**src/rtl/uart_msg_tx_if.sv**
```systemverilog
// Request/BRAM-read bundle between the message core/arbiter and uart_msg_tx.
// The slave side is the transmitter. The master side is the core plus the BRAM read port.
interface uart_msg_tx_if #(
  parameter int WIDTH = 8,
  parameter int LEN   = 256
);
  localparam int AW = $clog2(LEN);

  logic          start;
  logic [AW-1:0] base;
  logic [AW:0]   len;
  logic [AW-1:0] addr;
  logic [WIDTH-1:0] dout;
  logic          busy;
  logic          done;

  modport slave  (input start, base, len, dout, output addr, busy, done);
  modport master (output start, base, len, dout, input addr, busy, done);
endinterface

```
**src/rtl/uart_msg_tx.sv**
```systemverilog
// Streams len bytes from BRAM starting at base onto an 8N1 UART line, LSB first.
// Frames are sent back to back, and done pulses one cycle after the final stop bit.
module uart_msg_tx #(
  parameter int WIDTH        = 8,
  parameter int LEN          = 256,
  parameter int CLKS_PER_BIT = 104
) (
  input  logic              clk,
  input  logic              rst_n,
  uart_msg_tx_if.slave      bus,
  output logic              TX
);
  localparam int AW = $clog2(LEN);
  localparam int CW = $clog2(CLKS_PER_BIT);
  localparam int BW = $clog2(WIDTH + 1);

  typedef enum logic [2:0] {IDLE, FETCH, LOAD, START, DATA, STOP, FIN} state_t;

  state_t           state_q;
  logic             tx_q, busy_q, done_q;
  logic [AW-1:0]    addr_q;
  logic [AW:0]      rem_q;
  logic [CW-1:0]    cnt_q;
  logic [BW-1:0]    bit_q;
  logic [WIDTH-1:0] sh_q;
  logic [AW-1:0]    addr_d;
  logic             last_clk;

  assign addr_d   = (addr_q == AW'(LEN - 1)) ? '0 : addr_q + 1'b1;
  assign last_clk = (cnt_q == CW'(CLKS_PER_BIT - 1));

  // TX is registered from the state, so the line lags the state by one clock.
  // That lag places the first start bit on the third clock edge after start is accepted.
  always_ff @(posedge clk or negedge rst_n) begin
    if (!rst_n) begin
      state_q <= IDLE;
      tx_q    <= 1'b1;
      busy_q  <= 1'b0;
      done_q  <= 1'b0;
      addr_q  <= '0;
      rem_q   <= '0;
      cnt_q   <= '0;
      bit_q   <= '0;
      sh_q    <= '0;
    end else begin
      done_q <= 1'b0;
      case (state_q)
        IDLE: if (bus.start) begin
          busy_q  <= 1'b1;
          addr_q  <= bus.base;
          rem_q   <= bus.len;
          state_q <= (bus.len == '0) ? FIN : FETCH;
        end
        FETCH: state_q <= LOAD;
        LOAD: begin
          sh_q    <= bus.dout;
          addr_q  <= addr_d;
          rem_q   <= rem_q - 1'b1;
          cnt_q   <= '0;
          state_q <= START;
        end
        START: begin
          tx_q <= 1'b0;
          if (last_clk) begin
            cnt_q   <= '0;
            bit_q   <= '0;
            state_q <= DATA;
          end else cnt_q <= cnt_q + 1'b1;
        end
        DATA: begin
          tx_q <= sh_q[0];
          if (last_clk) begin
            cnt_q <= '0;
            sh_q  <= sh_q >> 1;
            if (bit_q == BW'(WIDTH - 1)) state_q <= STOP;
            else bit_q <= bit_q + 1'b1;
          end else cnt_q <= cnt_q + 1'b1;
        end
        STOP: begin
          tx_q <= 1'b1;
          if (last_clk) begin
            cnt_q <= '0;
            if (rem_q == '0) state_q <= FIN;
            else begin
              // The address has already advanced, so dout holds the next byte here.
              sh_q    <= bus.dout;
              addr_q  <= addr_d;
              rem_q   <= rem_q - 1'b1;
              state_q <= START;
            end
          end else cnt_q <= cnt_q + 1'b1;
        end
        FIN: begin
          done_q  <= 1'b1;
          busy_q  <= 1'b0;
          state_q <= IDLE;
        end
        default: state_q <= IDLE;
      endcase
    end
  end

  assign TX       = tx_q;
  assign bus.addr = addr_q;
  assign bus.busy = busy_q;
  assign bus.done = done_q;
endmodule
```
**src/flat_wrapper.sv**
```systemverilog
// flat-port wrapper written by rule: the top's interface ports become plain ports
module uart_msg_tx_flat 
#(
  parameter int WIDTH        = 8,
  parameter int LEN          = 256,
  parameter int CLKS_PER_BIT = 104
)
  (clk, rst_n, TX, bus_start, bus_base, bus_len, bus_dout, bus_addr, bus_busy, bus_done);
  uart_msg_tx_if #(.WIDTH(WIDTH), .LEN(LEN)) bus_i ();
  input  logic clk;
  input  logic rst_n;
  output logic TX;
  input wire logic [$bits(bus_i.start)-1:0] bus_start;
  input wire logic [$bits(bus_i.base)-1:0] bus_base;
  input wire logic [$bits(bus_i.len)-1:0] bus_len;
  input wire logic [$bits(bus_i.dout)-1:0] bus_dout;
  output wire logic [$bits(bus_i.addr)-1:0] bus_addr;
  output wire logic [$bits(bus_i.busy)-1:0] bus_busy;
  output wire logic [$bits(bus_i.done)-1:0] bus_done;
  assign bus_i.start = bus_start;
  assign bus_i.base = bus_base;
  assign bus_i.len = bus_len;
  assign bus_i.dout = bus_dout;
  assign bus_addr = bus_i.addr;
  assign bus_busy = bus_i.busy;
  assign bus_done = bus_i.done;
  uart_msg_tx #(.WIDTH(WIDTH), .LEN(LEN), .CLKS_PER_BIT(CLKS_PER_BIT)) u_core (.clk(clk), .rst_n(rst_n), .bus(bus_i), .TX(TX));
endmodule
```
**config.mk**
```make
export PLATFORM = ihp-sg13g2
export DESIGN_NAME = uart_msg_tx_flat
export DESIGN_NICKNAME = d
export VERILOG_FILES = /design/src/rtl/uart_msg_tx_if.sv /design/src/rtl/uart_msg_tx.sv /design/src/flat_wrapper.sv
export SDC_FILE = /design/constraint.sdc
export NUM_CORES = 1
export LEC_CHECK = 0
export BUFFER_PORTS_ARGS = -buffer_cell sg13g2_buf_2
export CORE_UTILIZATION = 50
export DETAILED_ROUTE_END_ITERATION = 8
export GPL_ROUTABILITY_DRIVEN = 0
export PLACE_DENSITY = 0.82
export SLEW_MARGIN = 20
export SYNTH_ARGS = -nofsm -noshare
export SYNTH_HDL_FRONTEND = slang
export SYNTH_SLANG_ARGS = --single-unit
```
**constraint.sdc**
```tcl
create_clock -name clk -period 1.3 [get_ports clk]
set_input_delay 0.065 -clock clk [delete_from_list [all_inputs] [get_ports clk]]
set_output_delay 0.065 -clock clk [all_outputs]
set_load 0.005 [all_outputs]
```
==> impl_metrics.ini, run 1 <==
[floorplan]
die_h_um = 132
rows = 25
core_area_mm2 = 0.00907
io_pins = 39
die_area_mm2 = 0.0173
start_util_pct = 51.5
die_x_um = 132
taps = 0

[place]
dp.cells = 368
dpl_worst_slack_ns = -0.0104
hpwl_mm = 6.89
port_buffers = 38

[timing]
worst_slew_pin_slew_ns = 0.270
post-route-worst-setup-slack_ns = 0.0770
slew_viol_final = 0
drv_fanout = 0
finalCritPeriodShare_pct = 94.1
relSlewSlack_pct = 89.2
max_freq_mhz = 818
finalCriticalPeriod_ns = 1.22
clock_skew_ns = 0.00745
setup_violations = 0
hold_violations = 0

[drt]
drc = 0
vias = 2514
ant_nets = 0
wl_metal3_mm = 3.73
wirelength_metal2_mm = 4.72
wire_per_inst_um = 23.3
wirelength_mm = 9.07
drt_first_pass_iters = 4
metal4_length_um = 572
via_per_inst = 6.45
drtIter0Drc = 197
dr.max_layer_used = Metal5

[synthesis]
synth-main-ff-cell = dfrbpq_1
syn_avg_cell_area_um2 = 15.7
seq_area_frac_synth_pct = 44.0
ys_ff_latch = 42
synth_top_area_share_pct = 44.0
ys_types = 32
syn_nets = 326
synth_area_leaders = dfrbpq_1 (44%), mux2_1 (7.8%), o21ai_1 (7.0%)
netlist.top_cell.by_area = dfrbpq_1
syn_inst = 298
synth_commonest_cells = dfrbpq_1 (42), o21ai_1 (36), a21oi_1 (24)
syn_area_mm2 = 0.00468
synth-warning-count = 1
synth.most_common_cell = dfrbpq_1

[global_routing]
grt_usage_pct = 7.29
grt_pass1_wl_mm = 14.6
grt_overflow_total = 0
grt_pass1_vias = 2434
antenna_found_initial = 0
grt_max_degree = 9

[cts]
cts_max_level = 3
path_clk_slew_ns = 0.05
postCtsHoldBufs = 0
insertion_delay_ns = 0.23
cts_root_buf = buf_4
cts_buffers = 9
clock-sinks = 42
cts_tree = done
cts_buffer_depth = 2

[cells_and_area]
regArea_mm2 = 0.00206
num-fill-cells = 490
syn_to_final_growth_pct = 17.4
layout-drive-gt1-share_pct = 19.5
n_antenna_cell = 0
num-nets-final = 414
fin_cells = 390
fin_util_pct = 60.5
multiInputGateArea_mm2 = 0.00232

[pwr]
power_mw = 4.34
comb_power_share_pct = 26.1
p_sw_share_pct = 26.1
power.net_switching_mw = 1.13
pwr_density_cell_mw_per_mm2 = 790
leakagePower_nw = 252
clkPwrFrac_pct = 13.2
ir_worst_vdd_uv = 7340
power_frac_seq_pct = 60.7
internal_power_mw = 3.21

[hold_path]
hold_class = primary input to flop

[critical_path]
crit_arrival_ns = 1.32
required_ns = 1.40
crit_path_start_kind = flop
crit_type = flop to flop
crit_fanout = 8
endpoint_kind = flop

[status]
status = finished clean

[flow_run]
max_cap_viol_count = 0
==> power groups by stage <==
stage	registers [mW]	logic (mW)	clock network, mW
floorplan	2.60	0.737	0
global placement	2.64	1.04	0
detailed placement	2.65	1.08	0
CTS	2.63	1.10	0.595
global route	2.68	1.26	0.640
finish	2.64	1.13	0.572
==> metal layers <==
layer	GRT usage (%)	vias up
Metal2	20.3	1129
Metal1	-	1284
Metal4	0.0272	5
Metal5	0	-
Metal3	10.2	96
==> repair_timing <==
| item | in CTS | in global routing |
|---|---|---|
| setup endpoints to repair | 1 | 26 |
| gates resized for setup | 0 | 10 |
| pin swaps | 3 | 7 |
| setup buffers | 4 | 4 |
| gates cloned | 0 | 0 |
==> metrics by stage <==
stage | area [um^2] | TNS, ns | hold slack (ns)
after floorplan | 4680 | 0 | 0.162
after CTS | 5430 | 0 | 0.0429
after detailed placement | 5230 | -0.0104 | 0.264
final | 5490 | 0 | 0.0611
after global routing | 5490 | -0.0209 | 0.0555
after global placement | 5230 | 0 | 0.261
==> state kept, by name (all words and copies together) (netlist names) <==
name / flops
u_core.sh_q: 8
u_core.bit_q: 4
u_core.rem_q: 9
u_core.bus.addr: 8
u_core.bus.done: 1
u_core.TX: 1
u_core.cnt_q: 7
u_core.bus.busy: 1
u_core.state_q: 3
==> layout by cell type (no fill, tap or decap), drive strengths merged, types with 7 or more instances in the layout <==
| cell | synthesis | layout |
|---|---|---|
| buf | 18 | 104 |
| dfrbpq | 42 | 42 |
| o21ai | 36 | 36 |
| inv | 19 | 25 |
| a21oi | 25 | 25 |
| nand2 | 22 | 22 |
| nor2 | 20 | 20 |
| mux2 | 20 | 20 |
| a22oi | 15 | 15 |
| nand3 | 12 | 12 |
| nand4 | 8 | 8 |
| a21o | 8 | 8 |
| nor3 | 8 | 8 |
| nand2b | 7 | 7 |
==> kinds of logic after synthesis <==
logic type	after synthesis	share of synthesized area, %
simple gates	108	21.9
compound gates	89	19.2
flops	42	44.0
buf+inv	37	6.52
mux	20	7.76
xor+xnor	2	0.621
==> critical path, stage by stage (launching register included) <==
cell	delay, ns
dfrbpq_2	0.23
nand3b_1	0.17
nor4_2	0.19
a21o_1	0.18
buf_1	0.10
buf_4	0.11
nand2_1	0.05
a22oi_1	0.08
==> area by class of cell <==
cell class | instances | share of cell area, %
clock buffer | 9 | 2.38
clock inverter | 6 | 0.595
sequential | 42 | 37.5
timing repair buffer | 95 | 15.3
inverter | 19 | 1.88
multi-input combinational | 219 | 42.3
==> final timing paths <==
path	startpoint	to	slack, ns	depth (start not counted)
worst max-delay path	u_core.state_q[0]	u_core.bus.addr[7]	0.08	7
worst min-delay path	bus_len[5]	u_core.rem_q[5]	0.06	3
worst max register to register	u_core.state_q[0]	u_core.bus.addr[7]	0.08	7
worst min register to register	u_core.bit_q[3]	u_core.bit_q[3]	0.27	2
max in group asynchronous	rst_n	u_core.bus.addr[6]	0.84	3
min in group asynchronous	rst_n	u_core.cnt_q[0]	0.08	1
Power figures use the tool's default switching activity.
==> run 2, diff against run 1 <==
--- a/config.mk
+++ b/config.mk
@@ -6,10 +6,11 @@
 export NUM_CORES = 1
 export LEC_CHECK = 0
 export BUFFER_PORTS_ARGS = -buffer_cell sg13g2_buf_2
-export CORE_UTILIZATION = 50
+export CORE_ASPECT_RATIO = 0.5
+export CORE_UTILIZATION = 40
 export DETAILED_ROUTE_END_ITERATION = 8
 export GPL_ROUTABILITY_DRIVEN = 0
-export PLACE_DENSITY = 0.82
+export PLACE_DENSITY = 0.7
 export SLEW_MARGIN = 20
 export SYNTH_ARGS = -nofsm -noshare
 export SYNTH_HDL_FRONTEND = slang
==> run 2 against run 1 <==
Clock-buffer cell count is the same. Critical endpoint is now u_core.bus.addr[3]. Register-to-register slack about the same. Clock skew shrank 0.0041 ns. Highest routed layer is now Metal4. Wire length is 4.2% higher.
==> impl_metrics.ini, run 2 (synthesis results as in run 1) <==
[critical_path]
endpoint_kind = flop
crit_arrival_ns = 1.24
crit_fanout = 8
crit_path_start_kind = flop
required_ns = 1.33
crit_type = flop to flop

[cts]
insertion_delay_ns = 0.17
cts_tree = done
cts_buffers = 9
postCtsHoldBufs = 0
cts_root_buf = buf_8
cts_buffer_depth = 2
path_clk_slew_ns = 0.03
cts_max_level = 3
clock-sinks = 42

[drt]
ant_nets = 0
via_per_inst = 6.25
drt_first_pass_iters = 4
wire_per_inst_um = 24.4
wirelength_mm = 9.45
vias = 2418
drtIter0Drc = 157
drc = 0

[timing]
drv_fanout = 0
fin_hold_ws_ns = 0.136
relSlewSlack_pct = 90.3
slew_viol_final = 0
max_freq_mhz = 828
rsz0062_at_grt = yes
worst_slew_pin_slew_ns = 0.244
finalCritPeriodShare_pct = 92.9
setup_violations = 0
finalCriticalPeriod_ns = 1.21
clock_skew_ns = 0.00338
hold_violations = 0

[floorplan]
core_area_mm2 = 0.0110
rows = 19
taps = 0
start_util_pct = 42.7
io_pins = 39
die_x_um = 188
die_area_mm2 = 0.0209
die_h_um = 111

[pwr]
leakagePower_nw = 367
ir_worst_vdd_uv = 11000
pwr_density_cell_mw_per_mm2 = 835

[cells_and_area]
final_common_cell = buf_2
syn_to_final_growth_pct = 18.7
n_antenna_cell = 0
top_register = u_core.rem_q
num-nets-final = 411
final_cell_mix = buf_2 (52), dfrbpq_1 (42), o21ai_1 (36)
fin_util_pct = 50.6
largest_reg_flops = 9
layout-drive-gt1-share_pct = 20.4

[global_routing]
grt_usage_pct = 6.29
grt_max_degree = 9
antenna_found_initial = 0
grt_pass1_vias = 2512
grt_pass1_wl_mm = 15.6
grt_overflow_total = 0

[hold_path]
hold_class = primary input to flop

[place]
hpwl_mm = 7.42
port_buffers = 38

[status]
status = finished clean

[flow_run]
max_cap_viol_count = 0
## run 2: worst max-delay path, stage by stage, from the launching register on
cell	delay, ns
dfrbpq_1	0.21
nand3_1	0.09
buf_2	0.12
nor4_2	0.14
a21o_2	0.19
buf_2	0.14
o21ai_1	0.07
a22oi_1	0.10
## run 2: per-stage QoR
stage / worst slack (ns) / instances / TNS [ns] / total power, mW / cell area, um^2
after floorplan: 0.0975 / 298 / 0 / 3.34 / 4680
after global placement: 0.0892 / 369 / 0 / 3.68 / 5240
after detailed placement: 0.0201 / 369 / 0 / 3.75 / 5240
after CTS: 0.00809 / 384 / 0 / 4.63 / 5480
after global routing: -0.0136 / 387 / -0.0136 / 4.90 / 5550
final: 0.0919 / 387 / 0 / 4.64 / 5550
## run 2: where the power goes
part / internal, mW / switching, mW
clock network: 0.522 / 0.343
registers: 2.37 / 0.244
logic: 0.557 / 0.597
total: 3.45 / 1.18
## run 2: repair_timing
action | in CTS | in global routing
setup buffers | 0 | 3
gates resized for setup | 0 | 14
setup endpoints to repair | 0 | 26
## run 2: final cells by class
cell class	instances	area (um^2)
Sequential cell	42	2060
Inverter	19	105
Multi-Input combinational cell	219	2320
Timing Repair Buffer	92	822
Clock inverter	6	32.7
Fill cell	643	5410
Clock buffer	9	212
## run 2: per-layer routing
layer | vias to the layer above | global-route usage (%) | part of all wire [%] | routed length (um)
Metal5 | - | 0 | 0 | 0
Metal4 | 0 | 0 | 3.7 | 352
Metal3 | 83 | 9.63 | 43 | 4020
Metal2 | 1056 | 16.5 | 54 | 5080
Metal1 | 1279 | - | - | -
## run 2: path summary, 6_finish.rpt
path                            startpoint                 end  slack [ns]  cells after the start
setup / recovery           u_core.cnt_q[2]  u_core.bus.addr[3]        0.09                      7
hold / removal                  bus_len[0]     u_core.rem_q[0]        0.14                      3
setup reg to reg           u_core.cnt_q[2]  u_core.bus.addr[3]        0.09                      7
hold reg to reg            u_core.bit_q[3]     u_core.bit_q[3]        0.27                      2
max in group asynchronous            rst_n  u_core.bus.addr[5]        0.75                      3
min in group asynchronous            rst_n     u_core.bus.busy        0.15                      1
==> run 3, diff against run 2 <==
--- a/config.mk
+++ b/config.mk
@@ -7,6 +7,7 @@
 export LEC_CHECK = 0
 export BUFFER_PORTS_ARGS = -buffer_cell sg13g2_buf_2
 export CORE_ASPECT_RATIO = 0.5
+export CORE_MARGIN = 20
 export CORE_UTILIZATION = 40
 export DETAILED_ROUTE_END_ITERATION = 8
 export GPL_ROUTABILITY_DRIVEN = 0
==> run 3 against run 2 <==
Cell count down 0.52%. Hold slack lost 0.0079 ns. Power up 0.53%. Via count rose by 3.7%. Maximum frequency fell by 4.5%. Die area up 7.3%. Clock power is 0.7% higher. Highest routed layer unchanged.
==> impl_metrics.ini, run 3 (synthesis results as in run 1) <==
[status]
status = finished clean

[cells_and_area]
n_antenna_cell = 0
final_common_cell = buf_2
fin_cells = 385
layout-drive-gt1-share_pct = 18.4
final_cell_mix = buf_2 (45), dfrbpq_1 (41), buf_1 (38)
fin_util_pct = 50.4
largest_reg_flops = 9
num-nets-final = 409
syn_to_final_growth_pct = 18.3
top_register = u_core.rem_q
fin_area_mm2 = 0.00553

[hold_path]
hold_class = primary input to async pin

[floorplan]
taps = 0
core_area_mm2 = 0.0110
rows = 19
die_h_um = 116
die_area_mm2 = 0.0225
start_util_pct = 42.7
io_pins = 39
die_x_um = 193

[drt]
ant_nets = 0
wirelength_mm = 9.58
wire_per_inst_um = 24.9
via_per_inst = 6.51
drt_first_pass_iters = 4
vias = 2507
drc = 0
drtIter0Drc = 156

[critical_path]
crit_fanout = 8
crit_start = u_core.cnt_q[6]
crit_path_start_kind = flop
crit_arrival_ns = 1.32
required_ns = 1.35
crit_type = flop to flop
reg2reg_depth = 7
reg2reg_to = u_core.sh_q[7]
reg2reg_from = u_core.cnt_q[6]
rrSetupSlack_ns = 0.04
endpoint_kind = flop
crit_path_end = u_core.sh_q[7]

[cts]
cts_buffers = 9
postCtsHoldBufs = 0
cts_tree = done
insertion_delay_ns = 0.17
path_clk_slew_ns = 0.03
cts_root_buf = buf_8
cts_buffer_depth = 2
clock-sinks = 42
cts_max_level = 3

[flow_run]
max_cap_viol_count = 0

[timing]
setup_violations = 0
finalCritPeriodShare_pct = 97.3
post-route-worst-setup-slack_ns = 0.0353
hold_violations = 0
relSlewSlack_pct = 89.6
max_freq_mhz = 791
drv_fanout = 0
worst_slew_pin_slew_ns = 0.260
clock_skew_ns = 0.00251
slew_viol_final = 0
finalCriticalPeriod_ns = 1.26

[global_routing]
grt_pass1_wl_mm = 15.0
grt_overflow_total = 0
antenna_found_initial = 0
grt_pass1_vias = 2441
grt_usage_pct = 5.74
grt_max_degree = 9

[pwr]
ir_worst_vdd_uv = 7110
internal_power_mw = 3.46
clkPwrFrac_pct = 18.7
pwr_density_cell_mw_per_mm2 = 843
power.net_switching_mw = 1.20
leakagePower_nw = 368
p_sw_share_pct = 25.8
power_frac_seq_pct = 56.6
comb_power_share_pct = 24.7

[place]
place_area_mm2 = 0.00520
hpwl_mm = 7.44
port_buffers = 38
dpl_worst_slack_ns = 0.0187
dp.cells = 364
==> run 3: changes by cell type in the layout (fill, tap and decap cells not counted), sizes merged <==
cell,previous run,this run
buf,101,99
==> run 3: worst max-delay path, cell delays in order, from the launching register on <==
cell	delay (ns)
dfrbpq_1	0.22
nand3b_1	0.19
buf_1	0.12
nor3_2	0.12
nand2_2	0.09
a22oi_1	0.13
buf_8	0.13
mux2_1	0.16
==> run 3: stage by stage <==
step | hold slack (ns) | setup TNS [ns] | power [mW]
after floorplan | 0.162 | 0 | 3.34
after global placement | 0.259 | 0 | 3.68
after detailed placement | 0.272 | 0 | 3.75
after CTS | 0.112 | 0 | 4.64
after global routing | 0.110 | -0.109 | 4.88
final | 0.128 | 0 | 4.66
==> run 3: worst min-delay path by stage <==
stage                         start                  to  slack [ns]  cells past startpoint
CTS                     bus_base[4]  u_core.bus.addr[4]        0.11                      3
floorplan                     rst_n           u_core.TX        0.16                      0
global route            bus_base[4]  u_core.bus.addr[4]        0.11                      3
finish                        rst_n     u_core.bit_q[2]        0.13                      1
global placement    u_core.bit_q[3]     u_core.bit_q[3]        0.26                      2
detailed placement  u_core.bit_q[3]     u_core.bit_q[3]        0.27                      2
==> run 3: power groups by stage <==
stage / clock [mW] / combinational (mW) / sequential, mW
after floorplan: 0 / 0.737 / 2.60
after global placement: 0 / 1.06 / 2.63
after detailed placement: 0 / 1.11 / 2.64
after CTS: 0.891 / 1.12 / 2.63
after global routing: 0.941 / 1.26 / 2.68
final: 0.871 / 1.15 / 2.64
==> run 3: timing repair <==
| item | 4_1_cts | 5_1_grt |
|---|---|---|
| gates resized for setup | 0 | 10 |
| setup endpoints to repair | 0 | 29 |
| setup buffers | 0 | 6 |
==> run 3: layer usage <==
metal	global-route usage (%)	routed length, um
Metal5	0	0
Metal4	0	332
Metal3	9.60	4230
Metal2	13.8	5010
==> run 3: cell type report <==
class | count | area [um^2]
clock buffer | 9 | 212
fill | 650 | 5430
clock inverter | 6 | 32.7
inverter | 19 | 103
timing repair buffer | 90 | 804
multi-input combinational | 219 | 2320
sequential | 42 | 2060
